[src/rtl/rv32i_lsu_if.sv]
// Bus bundle for rv32i_lsu: execute-stage request, writeback response and
// the single-port view of the data RAM.
interface rv32i_lsu_if;
  logic        req_valid;
  logic        req_ready;
  logic        req_we;
  logic [1:0]  req_width;
  logic        req_sign;
  logic [31:0] req_addr;
  logic [31:0] req_wdata;
  logic        rsp_valid;
  logic        rsp_ready;
  logic [31:0] rsp_rdata;
  logic        rsp_err;
  logic [29:0] mem_addr;
  logic        mem_we;
  logic [3:0]  mem_be;
  logic [31:0] mem_wdata;
  logic [31:0] mem_rdata;

  modport slave (
    input  req_valid, req_we, req_width, req_sign, req_addr, req_wdata,
    input  rsp_ready, mem_rdata,
    output req_ready, rsp_valid, rsp_rdata, rsp_err,
    output mem_addr, mem_we, mem_be, mem_wdata
  );

  modport master (
    output req_valid, req_we, req_width, req_sign, req_addr, req_wdata,
    output rsp_ready, mem_rdata,
    input  req_ready, rsp_valid, rsp_rdata, rsp_err,
    input  mem_addr, mem_we, mem_be, mem_wdata
  );
endinterface

[src/rtl/rv32i_lsu.sv]
// RV32I load/store unit: one access at a time against a synchronous RAM.
// Define LSU_MISALIGN_TRAP_EN to trap misaligned half/word accesses instead of aligning them.
module rv32i_lsu #(
  parameter int unsigned MEM_LATENCY = 1
) (
  input logic         clk,
  input logic         reset_n,
  rv32i_lsu_if.slave  bus
);

  localparam logic [1:0] IDLE  = 2'd0;
  localparam logic [1:0] ISSUE = 2'd1;
  localparam logic [1:0] WAIT  = 2'd2;
  localparam logic [1:0] RESP  = 2'd3;

  logic [1:0]  state;
  logic [1:0]  cnt;
  logic        we_q;
  logic [1:0]  width_q;
  logic        sign_q;
  logic [1:0]  off_q;

  logic        accept;
  logic        bad_in;
  logic [1:0]  off_in;
  logic [3:0]  be_in;
  logic [31:0] sh_data;
  logic [31:0] ld_data;

  assign accept = bus.req_valid & bus.req_ready;

  // Offsets are forced to natural alignment; in trap builds misaligned
  // requests never reach the RAM, so the forced offset is then irrelevant.
  always_comb begin
    off_in = bus.req_addr[1:0];
    be_in  = '0;
    case (bus.req_width)
      2'b00: be_in = 4'b0001 << bus.req_addr[1:0];
      2'b01: begin
        off_in = {bus.req_addr[1], 1'b0};
        be_in  = 4'b0011 << {bus.req_addr[1], 1'b0};
      end
      2'b10: begin
        off_in = '0;
        be_in  = '1;
      end
      default: be_in = '0;
    endcase
  end

`ifdef LSU_MISALIGN_TRAP_EN
  assign bad_in = (bus.req_width == 2'b11)
                | ((bus.req_width == 2'b01) & bus.req_addr[0])
                | ((bus.req_width == 2'b10) & (bus.req_addr[1:0] != 2'b00));
`else
  assign bad_in = (bus.req_width == 2'b11);
`endif

  assign sh_data = bus.mem_rdata >> {off_q, 3'b000};

  always_comb begin
    ld_data = sh_data;
    case (width_q)
      2'b00:   ld_data = {{24{sign_q & sh_data[7]}},  sh_data[7:0]};
      2'b01:   ld_data = {{16{sign_q & sh_data[15]}}, sh_data[15:0]};
      default: ld_data = sh_data;
    endcase
  end

  always_ff @(posedge clk or negedge reset_n) begin
    if (!reset_n) begin
      state         <= IDLE;
      cnt           <= '0;
      we_q          <= 1'b0;
      width_q       <= '0;
      sign_q        <= 1'b0;
      off_q         <= '0;
      bus.req_ready <= 1'b1;
      bus.rsp_valid <= 1'b0;
      bus.rsp_rdata <= '0;
      bus.rsp_err   <= 1'b0;
      bus.mem_addr  <= '0;
      bus.mem_we    <= 1'b0;
      bus.mem_be    <= '0;
      bus.mem_wdata <= '0;
    end else begin
      case (state)
        IDLE: begin
          if (accept) begin
            we_q          <= bus.req_we;
            width_q       <= bus.req_width;
            sign_q        <= bus.req_sign;
            off_q         <= off_in;
            bus.req_ready <= 1'b0;
            if (bad_in) begin
              state         <= RESP;
              bus.rsp_valid <= 1'b1;
              bus.rsp_err   <= 1'b1;
              bus.rsp_rdata <= '0;
            end else begin
              state         <= ISSUE;
              bus.mem_addr  <= bus.req_addr[31:2];
              bus.mem_wdata <= bus.req_wdata << {off_in, 3'b000};
              bus.mem_be    <= be_in;
              bus.mem_we    <= bus.req_we;
            end
          end
        end
        ISSUE: begin
          bus.mem_we <= 1'b0;
          bus.mem_be <= '0;
          if (we_q) begin
            state         <= RESP;
            bus.rsp_valid <= 1'b1;
            bus.rsp_err   <= 1'b0;
            bus.rsp_rdata <= '0;
          end else begin
            state <= WAIT;
            cnt   <= 2'(MEM_LATENCY);
          end
        end
        WAIT: begin
          // RAM data is valid on the last of MEM_LATENCY WAIT edges.
          if (cnt <= 2'd1) begin
            cnt           <= '0;
            state         <= RESP;
            bus.rsp_valid <= 1'b1;
            bus.rsp_err   <= 1'b0;
            bus.rsp_rdata <= ld_data;
          end else begin
            cnt <= cnt - 2'd1;
          end
        end
        default: begin
          if (bus.rsp_ready) begin
            state         <= IDLE;
            bus.rsp_valid <= 1'b0;
            bus.rsp_err   <= 1'b0;
            bus.req_ready <= 1'b1;
          end
        end
      endcase
    end
  end

endmodule

[src/flat_wrapper.sv]
// flat-port wrapper written by rule: the top's interface ports become plain ports
module rv32i_lsu_flat 
#(
  parameter int unsigned MEM_LATENCY = 1
)
  (clk, reset_n, bus_req_valid, bus_req_we, bus_req_width, bus_req_sign, bus_req_addr, bus_req_wdata, bus_rsp_ready, bus_mem_rdata, bus_req_ready, bus_rsp_valid, bus_rsp_rdata, bus_rsp_err, bus_mem_addr, bus_mem_we, bus_mem_be, bus_mem_wdata);
  rv32i_lsu_if bus_i ();
  input logic clk;
  input logic reset_n;
  input wire logic [$bits(bus_i.req_valid)-1:0] bus_req_valid;
  input wire logic [$bits(bus_i.req_we)-1:0] bus_req_we;
  input wire logic [$bits(bus_i.req_width)-1:0] bus_req_width;
  input wire logic [$bits(bus_i.req_sign)-1:0] bus_req_sign;
  input wire logic [$bits(bus_i.req_addr)-1:0] bus_req_addr;
  input wire logic [$bits(bus_i.req_wdata)-1:0] bus_req_wdata;
  input wire logic [$bits(bus_i.rsp_ready)-1:0] bus_rsp_ready;
  input wire logic [$bits(bus_i.mem_rdata)-1:0] bus_mem_rdata;
  output wire logic [$bits(bus_i.req_ready)-1:0] bus_req_ready;
  output wire logic [$bits(bus_i.rsp_valid)-1:0] bus_rsp_valid;
  output wire logic [$bits(bus_i.rsp_rdata)-1:0] bus_rsp_rdata;
  output wire logic [$bits(bus_i.rsp_err)-1:0] bus_rsp_err;
  output wire logic [$bits(bus_i.mem_addr)-1:0] bus_mem_addr;
  output wire logic [$bits(bus_i.mem_we)-1:0] bus_mem_we;
  output wire logic [$bits(bus_i.mem_be)-1:0] bus_mem_be;
  output wire logic [$bits(bus_i.mem_wdata)-1:0] bus_mem_wdata;
  assign bus_i.req_valid = bus_req_valid;
  assign bus_i.req_we = bus_req_we;
  assign bus_i.req_width = bus_req_width;
  assign bus_i.req_sign = bus_req_sign;
  assign bus_i.req_addr = bus_req_addr;
  assign bus_i.req_wdata = bus_req_wdata;
  assign bus_i.rsp_ready = bus_rsp_ready;
  assign bus_i.mem_rdata = bus_mem_rdata;
  assign bus_req_ready = bus_i.req_ready;
  assign bus_rsp_valid = bus_i.rsp_valid;
  assign bus_rsp_rdata = bus_i.rsp_rdata;
  assign bus_rsp_err = bus_i.rsp_err;
  assign bus_mem_addr = bus_i.mem_addr;
  assign bus_mem_we = bus_i.mem_we;
  assign bus_mem_be = bus_i.mem_be;
  assign bus_mem_wdata = bus_i.mem_wdata;
  rv32i_lsu #(.MEM_LATENCY(MEM_LATENCY)) u_core (.clk(clk), .reset_n(reset_n), .bus(bus_i));
endmodule
[config.mk]
export PLATFORM = asap7
export DESIGN_NAME = rv32i_lsu_flat
export DESIGN_NICKNAME = d
export VERILOG_FILES = /design/src/rtl/rv32i_lsu_if.sv /design/src/rtl/rv32i_lsu.sv /design/src/flat_wrapper.sv
export SDC_FILE = /design/constraint.sdc
export NUM_CORES = 1
export LEC_CHECK = 0
export ABC_AREA = 0
export BUFFER_PORTS_ARGS = -buffer_cell BUFx2_ASAP7_75t_R
export CORE_MARGIN = 0.75
export CORE_UTILIZATION = 40
export CORNER = BC
export CTS_CLUSTER_SIZE = 20
export DETAILED_ROUTE_END_ITERATION = 12
export GPL_TIMING_DRIVEN = 0
export PLACE_DENSITY = 0.69
export SLEW_MARGIN = 5
export SYNTH_ARGS = -nofsm -noshare
export SYNTH_HDL_FRONTEND = slang
export SYNTH_SLANG_ARGS = --single-unit
[constraint.sdc]
# times in ps, capacitances in fF
create_clock -name clk -period 240 [get_ports clk]
set_input_delay 24 -clock clk [delete_from_list [all_inputs] [get_ports clk]]
set_output_delay 24 -clock clk [all_outputs]
set_load 0.5 [all_outputs]
-- Word level (Yosys, flattened, before mapping)
Cells that the tools add are included.
- word-level logic and storage cells: 89
- bits in registers: 112
- output and inout port bits: 102
- input bits: 104
- $lt $le $gt $ge: 1
- add/sub/neg operators: 1
- multiplexer cells: 35
- shifts and indexed selects: 4
- reductions and logical operators: 17
- eq/ne operators: 12
- bitwise operators: 5
- operators with widths (operator ; number):
    32-bit 2-to-1 mux ; 4
    32-bit case mux with 3 select lines ; 1
    32-bit case mux with 2 select lines ; 1
    32-bit by 5-bit left shift with 32-bit output ; 1
    32-bit by 5-bit right shift with 32-bit output ; 1
    1-bit 2-to-1 mux ; 12
    2-bit 2-to-1 mux ; 6
    4-bit case mux with 3 select lines ; 1
    3-bit AND reduction ; 4
    5-bit AND reduction ; 2
    4-bit 2-to-1 mux ; 2
    2-bit by 1-bit != test with 1-bit output (second input constant) ; 4
    2-bit case mux with 2 select lines ; 2
    4-bit case mux with 2 select lines ; 1
    2-bit by 1-bit equality test with 1-bit output (second input constant) ; 3
    2-bit equality test (second input constant) ; 3
    2-bit zero test ; 3
    1-bit case mux with 3 select lines ; 2
    2-bit case mux with 3 select lines ; 1
    2-bit nonzero test ; 3
    2-bit != test (second input constant) ; 2
    1-bit case mux with 2 select lines ; 2
    2-bit AND reduction ; 2
    4-bit nonzero test ; 1
    other kinds (8) ; 11

-- Longest topological paths before layout
Gate-level depths: netlist of run 1.
- depth after elaboration: 5
- depth in mapped cells: 7
- mapped depth without buffers: 5

-- Least setup slack after synthesis of run 1
OpenSTA, ideal clock, no wires.
- kind: register to register
- start: register u_core.state[0]
- end: register, netlist name u_core.bus.rsp_rdata[21]
- clock period less this slack: 201.1 ps
- path slack: 38.9 ps
- cell stages (with the launch flop): 8
- data required time: 225.2 ps
- path buffers: 2
- data arrival time: 186.3 ps
- setup time: 14.8 ps
- cell sequence: DFFASRHQNx1 > INVx2 > OR3x1 > BUFx6f > OR3x1 > AOI211x1 > BUFx6f > AO221x2
- word-level cells in the longest chain between the ends: 3
- elaborated cells between the ends (all ways): 10
- classes of those cells: eq/ne (6); mux (1); reduce/logical (3)
- RTL lines (what ; RTL line ; source):
    start, declared ; rv32i_lsu.sv:16 ; logic [1:0] state;
    start signal, assigned ; rv32i_lsu.sv:72 ; state <= IDLE;
    start signal, assigned ; rv32i_lsu.sv:96 ; state <= RESP;
    start signal, assigned ; rv32i_lsu.sv:101 ; state <= ISSUE;
    2-bit by 1-bit equality test with 1-bit output, or another cell as far along ; rv32i_lsu.sv:87 ; case (state)
    2-bit by 1-bit != test with 1-bit output (no line) / 3-bit nonzero test (equally long branches) ; - ;
    5-bit AND reduction (no line) ; - ;
Parallel ways exist; a longest one is shown, timed or not.
A chain may end at the register's enable or synchronous reset.

-- Final worst setup path of run 1
- start: register u_core.state[0]
- end: register, netlist name u_core.bus.mem_wdata[27]
- word-level cells in the longest chain between the ends: 2
- RTL lines (what ; RTL line):
    2-bit zero test ; rv32i_lsu.sv:87
    3-bit AND reduction (no line) ; -
Every way passes these cells.

==> key figures, run 1 <==
Floorplanning
  • Num ports: 206
  • Die Wd: 16.1 µm
  • Initial Util: 0.410
  • Vert. Die Dim: 16.1 µm
  • Area of the die: 260 µm²
  • Core area: 209 µm²
  • Rows: 53

Cells and area
  • Filler cell count: 1121
  • Antenna fix cells: 0
  • Area Growth Syn to Fin: 38.6%
  • Final Cell Area: 119 µm²
  • Share of cells above drive strength 1: 0.464
  • Post-Layout Cell Count: 1150
  • Post-layout util: 0.568
  • Nets: 1143

Synth
  • Mapped Area: 85.6 µm²
  • Distinct cells, synth: 35
  • Mapped Cells: 606
  • Synth top area share: 0.496
  • Seq/Total Area, Yosys: 0.496
  • Yosys warns: 1
  • Mean area per synthesized cell: 0.141 µm²
  • Yosys reg bits: 112
  • Synth area leaders: DFFASRHQNx1 (50%), AO21x1 (9.4%), AND2x2 (7.4%)
  • Biggest area consumer among synthesized cells: DFFASRHQNx1

Route
  • Drt total wl: 2210 µm
  • M3 routed WL: 1080 µm
  • Vias/cell: 6.43
  • Remaining DRCs: 0
  • Via count: 7389
  • Sum of routed wire segments on M2: 806 µm
  • First drt pass iteration count: 7
  • DRT iter0 DRCs: 176
  • M4 routed WL: 221 µm
  • Final ANT Viol Nets: 0
  • WL per Instance: 1.92 µm

Timing
  • Tmin final: 228 ps
  • Period utilisation layout: 0.950
  • Max_slew headroom: 0.603
  • Worst Max-Slew Pin Slew: 127 ps
  • Hold Violations, Final: 0
  • Fmax: 4390 MHz
  • Final setup viols: 0
  • Final Max Tran Viols: 0
  • Setup tns final: 0 ps
  • Unrepaired setup endpoints after global routing: no
  • Clock skew: 3.97 ps

Critical path
  • Type of the worst setup path: reg2reg
  • Crit end category: flip-flop
  • Crit path required time: 280 ps
  • Startpoint Class: flip-flop
  • Crit Path Max Fanout: 10
  • Worst Path Arrival: 268 ps

Global routing
  • Largest net degree at the start of global routing: 59
  • First-pass GRT wire length: 3460 µm
  • GRT overflow: 0
  • Vias in the first global route: 6968
  • Tot GR Track Use: 0.104

Clock network
  • Cts hold-fix bufs: 102
  • Clk Latency, worst-skew pair: 52 ps
  • Sink Count: 112
  • CTS max path bufs: 2
  • TritonCTS clock tree: done
  • Number of buffers created by CTS: 9
  • Post-CTS Resized: 0
  • Root buffer cell: BUFx4
  • Postcts setup bufs: 0
  • H-tree Lvls: 3
  • Clk pin slew, worst setup/hold paths: 27 ps

Power
  • Leakage: 55.6 nW
  • Power density over cell area: 27800 nW/µm²
  • Power, Total: 3.30 mW
  • Peak supply drop: 6680 µV

Placed design
  • I/O Buffers: 204
  • Gpl congestion: 0.545
  • Inst Count DP: 1028
  • Placed Area: 109 µm²
  • Hpwl dp: 1670 µm

Min path
  • Worst hold path type: in2reg

Job
  • Number of max-cap violations: 0

Status
  • Status: completed
[synthesized netlist by cell type, drive strengths merged]
| cell | instances |
|---|---|
| AO222 | 8 |
| AOI22 | 1 |
| OR5 | 1 |
| OAI22 | 1 |
| AND2 | 73 |
| AOI211 | 2 |
| OA21 | 12 |
| AO221 | 24 |
| OA222 | 1 |
| NOR2 | 2 |
| INV | 124 |
| OAI21 | 11 |
| AND3 | 3 |
| AND4 | 2 |
| AND5 | 4 |
| OR3 | 13 |
| AO21 | 92 |
| BUF | 33 |
| OA211 | 12 |
| AO32 | 8 |
| DFFASRHQN | 112 |
| AO22 | 17 |
| AOI21 | 15 |
| OR2 | 1 |
| TIEHI | 1 |
| NAND2 | 33 |
[flip-flops by register name, indices dropped and copies added, names as in the netlist]
name                  count
u_core.bus.rsp_err        1
u_core.bus.req_ready      1
u_core.bus.mem_be         4
u_core.bus.mem_wdata     32
u_core.sign_q             1
u_core.bus.rsp_rdata     32
u_core.bus.mem_addr      30
u_core.bus.mem_we         1
u_core.off_q              2
u_core.width_q            2
u_core.state              2
u_core.we_q               1
u_core.cnt                2
u_core.bus.rsp_valid      1
[metrics by stage]
stage | hold slack (ps) | setup slack (ps)
after floorplan | -1.79 | 38.9
after global placement | 38.1 | 9.88
after detailed placement | 38.3 | 19.7
after CTS | 0.173 | 13.7
after global routing | 0.243 | 4.67
final | 1.16 | 12.0
[final cells by class]
class / count / area [µm²] / area share
Multi-Input combinational cell: 336 / 34.6 / 0.292
Inverter: 124 / 5.51 / 0.0465
Buffer: 33 / 2.90 / 0.0245
Timing Repair Buffer: 311 / 22.9 / 0.193
Clock inverter: 6 / 1.05 / 0.00885
Tap cell: 106 / 3.09 / 0.0261
Clock buffer: 10 / 1.09 / 0.00922
Tie cell: 112 / 4.90 / 0.0413
Sequential cell: 112 / 42.5 / 0.358
[report_power, final]
group	switching (mW)	total, mW	internal (mW)
Clock	0.263	0.397	0.134
Combinational	0.819	1.72	0.902
Sequential	0.124	1.18	1.06
[cells by family after synthesis]
| group | count (synthesis) | share of synthesized area |
|---|---|---|
| simple gates | 132 | 0.139 |
| buf+inv | 157 | 0.0983 |
| compound gates | 204 | 0.266 |
| flops | 112 | 0.496 |
| other cells | 1 | 0.000511 |
[layer usage]
layer  part of all wire  GRT usage  vias up
M2                 0.36      0.237     3952
M4                 0.10     0.0292      150
M5                0.045     0.0310        0
M6                    0          0        0
M3                 0.49      0.209      507
M1                    -          -     2780
M7                    0          0        -
[worst paths after layout]
check                                         from                       end  slack, ps  cells past startpoint
max                                u_core.state[0]  u_core.bus.mem_wdata[27]         12                      7
min                              bus_mem_rdata[26]  u_core.bus.rsp_rdata[26]          1                      3
max reg2reg                        u_core.state[0]  u_core.bus.mem_wdata[27]         12                      7
min reg2reg                u_core.bus.rsp_rdata[0]   u_core.bus.rsp_rdata[0]         38                      1
max in group asynchronous                  reset_n      u_core.bus.req_ready        122                      4
min in group asynchronous                  reset_n   u_core.bus.mem_addr[29]          9                      3
[placed cells by master (no fill, tap or decap), types with 2 or more instances in the layout]
master / count
AND2x2: 72
NAND2x1: 31
NOR2x1: 2
INVx1: 120
AO32x1: 8
OA211x2: 12
AO222x2: 8
AND5x1: 4
AO21x1: 92
TIEHIx1: 112
AOI21x1: 15
BUFx3: 7
OR3x1: 13
BUFx2: 330
NAND2x2: 2
OA21x2: 12
BUFx4: 9
INVx5: 3
AOI211x1: 2
AO221x1: 14
BUFx6f: 5
AND3x1: 2
AO221x2: 10
AO22x1: 17
INVx2: 3
AND4x1: 2
DFFASRHQNx1: 112
OAI21x1: 11
[critical path, cell delays in order, from the launching register on]
cell and delay (ps):
DFFASRHQNx1 60, AND2x2 22, AND3x1 18, BUFx3 20, AND5x1 44, AO22x1 21
AO221x1 15, BUFx2 13
(Power assumes the default switching activity.)
==> run 2: changes to the inputs <==
- CORE_ASPECT_RATIO: not set -> 1.75
- clock period: 240 -> 220 ps (I/O delays scaled with it)
==> run 2 against run 1 <==
Combinational power is 9% higher. Clock skew fell by 0.33 ps. Total power grew 10%. Sequential power rose by 9%. Sequential share of layout area shrank 0.57 points. Final area up 1.6%. Count of clock-buffer cells in the layout up 4. Die area grew 0.67%. Largest cell class unchanged. Largest power group unchanged.
==> key figures, run 2 (synthesis results as in run 1) <==
Status
  • Status: completed

Global routing
  • Routing usage on M4: 0.0273 (-0.00187)
  • Largest net degree at the start of global routing: 55 (-6.8%)
  • GR peak layer: M3
  • GRT overflow: 0 (unchanged)
  • Global Route M2 Usage: 0.198 (-0.0388)
  • Tot GR Track Use: 0.105 (+0.00172)
  • First-pass GRT wire length: 3530 µm (+2.2%)
  • M3 Use GR: 0.242 (+0.0323)
  • Vias in the first global route: 7034 (+0.95%)

Cells and area
  • Share of cells above drive strength 1: 0.466 (+0.00249)
  • Biggest regs: u_core.bus.mem_wdata x32, u_core.bus.rsp_rdata x32, u_core.bus.mem_addr x30
  • Post-Layout Cell Count: 1189 (+3.4%)
  • Final Cell Area: 121 µm² (+1.6%)
  • Nets: 1146 (+0.26%)
  • Area Growth Syn to Fin: 40.8%
  • Most common cell after layout, fill and taps aside: BUFx2
  • Antenna fix cells: 0 (unchanged)
  • Highest-count cells in the layout ignoring fill and taps: BUFx2 (328), INVx1 (120), DFFASRHQNx1 (112), TIEHIx1 (112), AO21x1 (92)

Critical path
  • Startpoint Class: flip-flop
  • Crit path required time: 259 ps (-21 ps)
  • Worst reg2reg path depth: 6 (-1)
  • Worst Path Arrival: 254 ps (-14 ps)
  • Crit end category: flip-flop
  • Type of the worst setup path: reg2reg
  • Crit Path Max Fanout: 10 (unchanged)

Clock network
  • CTS max path bufs: 2 (unchanged)
  • H-tree Lvls: 3 (unchanged)
  • Number of buffers created by CTS: 9 (unchanged)
  • Sink Count: 112 (unchanged)
  • TritonCTS clock tree: done
  • Clk pin slew, worst setup/hold paths: 28 ps (about the same)
  • Clk Latency, worst-skew pair: 51 ps (about the same)
  • Root buffer cell: BUFx4

Timing
  • Unrepaired setup endpoints after global routing: no
  • Hold Violations, Final: 0 (unchanged)
  • Fmax: 4650 MHz (+6.0%)
  • Max_slew headroom: 0.621 (+0.0177)
  • Tmin final: 215 ps (-13.0 ps)
  • Final Max Tran Viols: 0 (unchanged)
  • Clock skew: 3.64 ps (-0.332 ps)
  • Setup tns final: 0 ps (unchanged)
  • Worst Max-Slew Pin Slew: 121 ps (-5.67 ps)
  • Period utilisation layout: 0.978 (+0.0275)
  • Final setup viols: 0 (unchanged)

Route
  • M4 routed WL: 191 µm (-14%)
  • Remaining DRCs: 0 (unchanged)
  • Sum of routed wire segments on M2: 713 µm (-12%)
  • Drt total wl: 2280 µm (+3.1%)
  • Final ANT Viol Nets: 0 (unchanged)
  • Vias/cell: 6.21 (-3.3%)
  • M3 routed WL: 1250 µm (+16%)
  • First drt pass iteration count: 4 (-3)
  • Via count: 7386 (-0.041%)
  • WL per Instance: 1.92 µm (-0.26%)
  • DRT iter0 DRCs: 123 (-30%)

Floorplanning
  • Initial Util: 0.405 (-0.00493)
  • Rows: 71 (+34%)
  • Core area: 211 µm² (+1.2%)
  • Vert. Die Dim: 20.8 µm (+29%)
  • Die Wd: 12.6 µm (-22%)
  • Num ports: 206 (unchanged)
  • Area of the die: 262 µm² (+0.67%)

Power
  • Clock share of power: 0.132 (+0.012)
  • Leakage: 57.1 nW (+2.7%)
  • Sw Ratio: 0.353 (-0.0128)
  • Peak supply drop: 11700 µV (+75%)
  • Logic pwr share: 0.514 (-0.008)
  • Power density over cell area: 30200 nW/µm² (+8.6%)
  • Switch Pwr: 1.28 mW (+6.4%)
  • Fraction of power consumed by sequential logic: 0.354 (-0.004)
  • Cell-internal power: 2.36 mW (+13%)

Job
  • Number of max-cap violations: 0 (unchanged)

Placed design
  • Hpwl dp: 1750 µm (+4.5%)
  • Gpl congestion: 0.575 (+5.4%)
  • Inst Count DP: 1065 (+3.6%)
  • I/O Buffers: 204 (unchanged)
  • Placed Area: 110 µm² (+1.3%)

Min path
  • Worst hold path type: in2reg
  • Worst hold stages: 4 (+1)
## run 2: cell types whose count changed in the layout (fill, tap and decap cells not counted), sizes merged
cell | previous run | this run
BUF | 354 | 361
CKINVDC | 2 | 0
INV | 128 | 126
## run 2: final cells by class
cell class                 instances  area [µm²]
fill                            1151        90.7
tap                              142        4.14
sequential                       112        42.5
clock buffer                      14        1.91
multi-input combinational        336        34.9
clock inverter                     2       0.190
tie                              112        4.90
buffer                            33        2.90
timing repair buffer             314        23.6
inverter                         124        5.51
## run 2: worst paths after layout
path                                          from                  endpoint  slack, ps
max                                u_core.off_q[0]  u_core.bus.rsp_rdata[30]          5
min                               bus_req_addr[25]   u_core.bus.mem_addr[23]          2
max reg2reg                        u_core.off_q[0]  u_core.bus.rsp_rdata[30]          5
min reg2reg                u_core.bus.rsp_rdata[2]   u_core.bus.rsp_rdata[2]         38
max in group asynchronous                  reset_n   u_core.bus.mem_wdata[4]        134
min in group asynchronous                  reset_n  u_core.bus.rsp_rdata[22]         14
## run 2: stage by stage
step                      worst slack [ps]  hold WS, ps  utilization  power [mW]
final                                 4.91         2.19        0.571        3.64
after global routing                 0.593        0.176        0.571        3.78
after CTS                             1.83        0.168        0.565        3.65
after detailed placement            -0.882         26.6        0.521        3.12
after global placement              -0.738         37.0        0.518        3.12
after floorplan                       18.9        -3.79            -        2.56
## run 2: repair_timing
action / 4_1_cts / 5_1_grt
pin swaps: 0 / 2
endpoints found under the hold margin: 190 / 8
hold buffers: 98 / 6
endpoints found under the setup margin: 10 / 47
setup buffers: 1 / 3
resized for setup: 0 / 2
## run 2: metal layers
layer  share of wire  vias up
M7                 0        -
M6                 0        2
M5             0.054        2
M4             0.084      123
M3              0.55      497
M2              0.31     3976
M1                 -     2786
## run 2: power by group through the flow
stage	Sequential (mW)	Combinational, mW	Clock (mW)
after global placement	1.31	1.80	0
after detailed placement	1.31	1.81	0
after global routing	1.30	1.96	0.511
after CTS	1.29	1.87	0.489
after floorplan	1.30	1.27	0
final	1.29	1.87	0.482
## run 2: worst max-delay path, cell delays in order (launching register included)
cell	delay, ps
DFFASRHQNx1	56
INVx2	20
OA211x2	36
OA21x2	18
AOI211x1	29
BUFx6f	23
AO221x2	17
==> run 3: changes to the inputs <==
- PLACE_DENSITY: 0.69 -> 0.66
==> run 3 against run 2 <==
Hold slack better by 0.25 ps. Non-clock buffer count down 1. Via count decreased by 0.37%. Wire length increased by 1.6%. Die area unchanged. Global-route usage increased by 0.32 points. Clock power fell by 16%. Largest cell class unchanged.
==> key figures, run 3 (synthesis results as in run 1) <==
Power
  • Power density over cell area: 29700 nW/µm² (-1.5%)
  • Leakage: 56.4 nW (-1.3%)
  • Peak supply drop: 12000 µV (+2.5%)
  • Power, Total: 3.56 mW (-2.1%)

Route
  • Vias/cell: 6.20 (-0.11%)
  • Final ANT Viol Nets: 0 (unchanged)
  • Drt total wl: 2320 µm (+1.6%)
  • Remaining DRCs: 0 (unchanged)
  • First drt pass iteration count: 4 (unchanged)
  • Via count: 7359 (-0.37%)
  • WL per Instance: 1.95 µm (+1.9%)
  • DRT iter0 DRCs: 117 (-4.9%)

Critical path
  • Crit path required time: 257 ps (about the same)
  • Crit Path Max Fanout: 10 (unchanged)
  • Crit end category: flip-flop
  • Type of the worst setup path: reg2reg
  • Startpoint Class: flip-flop
  • Max incr delay on CP: 57 ps (about the same)
  • Worst path cell trace: AND2x2 > AND3x1 > BUFx3 > AND3x2 > AND2x4 > AO222x2
  • Slowest-stage cell, CP: DFFASRHQNx1
  • Worst Path Arrival: 254 ps (about the same)

Clock network
  • Clk pin slew, worst setup/hold paths: 22 ps (-5 ps)
  • CTS max path bufs: 2 (unchanged)
  • Sink Count: 112 (unchanged)
  • TritonCTS clock tree: done
  • Root buffer cell: BUFx4
  • Number of buffers created by CTS: 9 (unchanged)
  • H-tree Lvls: 3 (unchanged)
  • Clk Latency, worst-skew pair: 50 ps (about the same)

Cells and area
  • Highest-count cells in the layout ignoring fill and taps: BUFx2 (328), INVx1 (120), DFFASRHQNx1 (112), TIEHIx1 (112), AO21x1 (92)
  • Filler cell count: 1206 (+4.8%)
  • Nets: 1145 (-0.087%)
  • Antenna fix cells: 0 (unchanged)
  • Most common cell after layout, fill and taps aside: BUFx2
  • Share of cells above drive strength 1: 0.465 (-0.00153)
  • Final Cell Area: 120 µm² (-0.60%)
  • Biggest regs: u_core.bus.mem_wdata x32, u_core.bus.rsp_rdata x32, u_core.bus.mem_addr x30
  • Area Growth Syn to Fin: 40.0%

Min path
  • Worst hold path type: in2reg

Timing
  • Worst Max-Slew Pin Slew: 109 ps (-11.9 ps)
  • Period utilisation layout: 0.987 (+0.00896)
  • Hold Violations, Final: 0 (unchanged)
  • Final Max Tran Viols: 0 (unchanged)
  • Fmax: 4610 MHz (-0.91%)
  • Clock skew: 3.07 ps (-0.565 ps)
  • Final setup viols: 0 (unchanged)
  • Tmin final: 217 ps (+1.97 ps)
  • Max_slew headroom: 0.658 (+0.0373)

Floorplanning
  • Initial Util: 0.405 (unchanged)
  • Rows: 71 (unchanged)
  • Area of the die: 262 µm² (unchanged)
  • Die Wd: 12.6 µm (unchanged)
  • Core area: 211 µm² (unchanged)
  • Num ports: 206 (unchanged)
  • Vert. Die Dim: 20.8 µm (unchanged)

Global routing
  • Vias in the first global route: 7082 (+0.68%)
  • GRT overflow: 0 (unchanged)
  • Tot GR Track Use: 0.108 (+0.00318)
  • First-pass GRT wire length: 3590 µm (+1.8%)
  • Largest net degree at the start of global routing: 45 (-18%)

Placed design
  • I/O Buffers: 204 (unchanged)
  • Gpl congestion: 0.547 (-4.8%)
  • Placed Area: 110 µm² (unchanged)
  • Hpwl dp: 1790 µm (+2.3%)

Job
  • Number of max-cap violations: 0 (unchanged)

Status
  • Status: completed
==> run 3: changes by cell type in the layout (fill, tap and decap cells not counted) <==
cell,delta
AND3x4,-1
INVx5,-1
BUFx12,-2
BUFx3,+2
BUFx6f,-1
INVx4,-1
AND3x2,+1
==> run 3: layout make-up <==
type	count	area, µm²	area share
repair buffers	313	23.5	0.196
well taps	142	4.14	0.0346
clock buffers	14	1.59	0.0133
tie cells	112	4.90	0.0409
flip-flops and latches	112	42.5	0.354
multi-input cells	336	34.8	0.291
plain buffers	33	2.90	0.0242
inverters	124	5.51	0.0460
==> run 3: path summary, 6_finish.rpt <==
path	startpoint	end	slack, ps	cells past startpoint
worst max-delay path	u_core.state[1]	u_core.bus.mem_wdata[18]	3	6
worst min-delay path	bus_req_wdata[10]	u_core.bus.mem_wdata[10]	2	3
worst max register to register	u_core.state[1]	u_core.bus.mem_wdata[18]	3	6
worst min register to register	u_core.bus.rsp_rdata[7]	u_core.bus.rsp_rdata[7]	38	1
max in group asynchronous	reset_n	u_core.bus.req_ready	120	6
min in group asynchronous	reset_n	u_core.bus.rsp_rdata[24]	11	5
==> run 3: worst max-delay path, delay by kind of cell, from the launching register on <==
family | cells | cell delay [ps]
AO/OA/AOI/OAI | 1 | 20
AND/OR/NAND/NOR | 4 | 101
buffers and inverters | 1 | 20
flip-flops | 1 | 57
==> run 3: metal layers <==
layer,up-vias,track usage,routed length (µm)
M5,4,0.0459,127
M4,128,0.0267,169
M1,2782,-,-
M3,454,0.253,1290
M7,-,0,0
M6,2,0,0
M2,3989,0.198,724
==> run 3: power breakdown <==
part           switching (mW)  internal [mW]
clock network           0.235          0.171
registers               0.132           1.15
logic                   0.895          0.977
==> run 3: timing repair <==
action	in CTS	in global routing
hold endpoints to repair	109	5
pin swaps	0	2
resized for setup	0	1
endpoints found under the setup margin	10	26
hold buffers	97	5
setup buffers	2	3
==> run 3: through the flow <==
| step | cells | hold WS (ps) | setup TNS [ps] | util | setup WS, ps |
|---|---|---|---|---|---|
| after global routing | 1186 | 0.248 | -0.00630 | 0.567 | -0.00630 |
| after floorplan | 717 | -3.79 | 0 | - | 18.9 |
| after global placement | 1063 | 37.1 | -11.9 | 0.518 | -11.9 |
| after detailed placement | 1065 | 32.6 | 0 | 0.521 | 0.0716 |
| final | 1186 | 2.44 | 0 | 0.567 | 2.94 |
| after CTS | 1178 | 0.0328 | 0 | 0.563 | 1.52 |
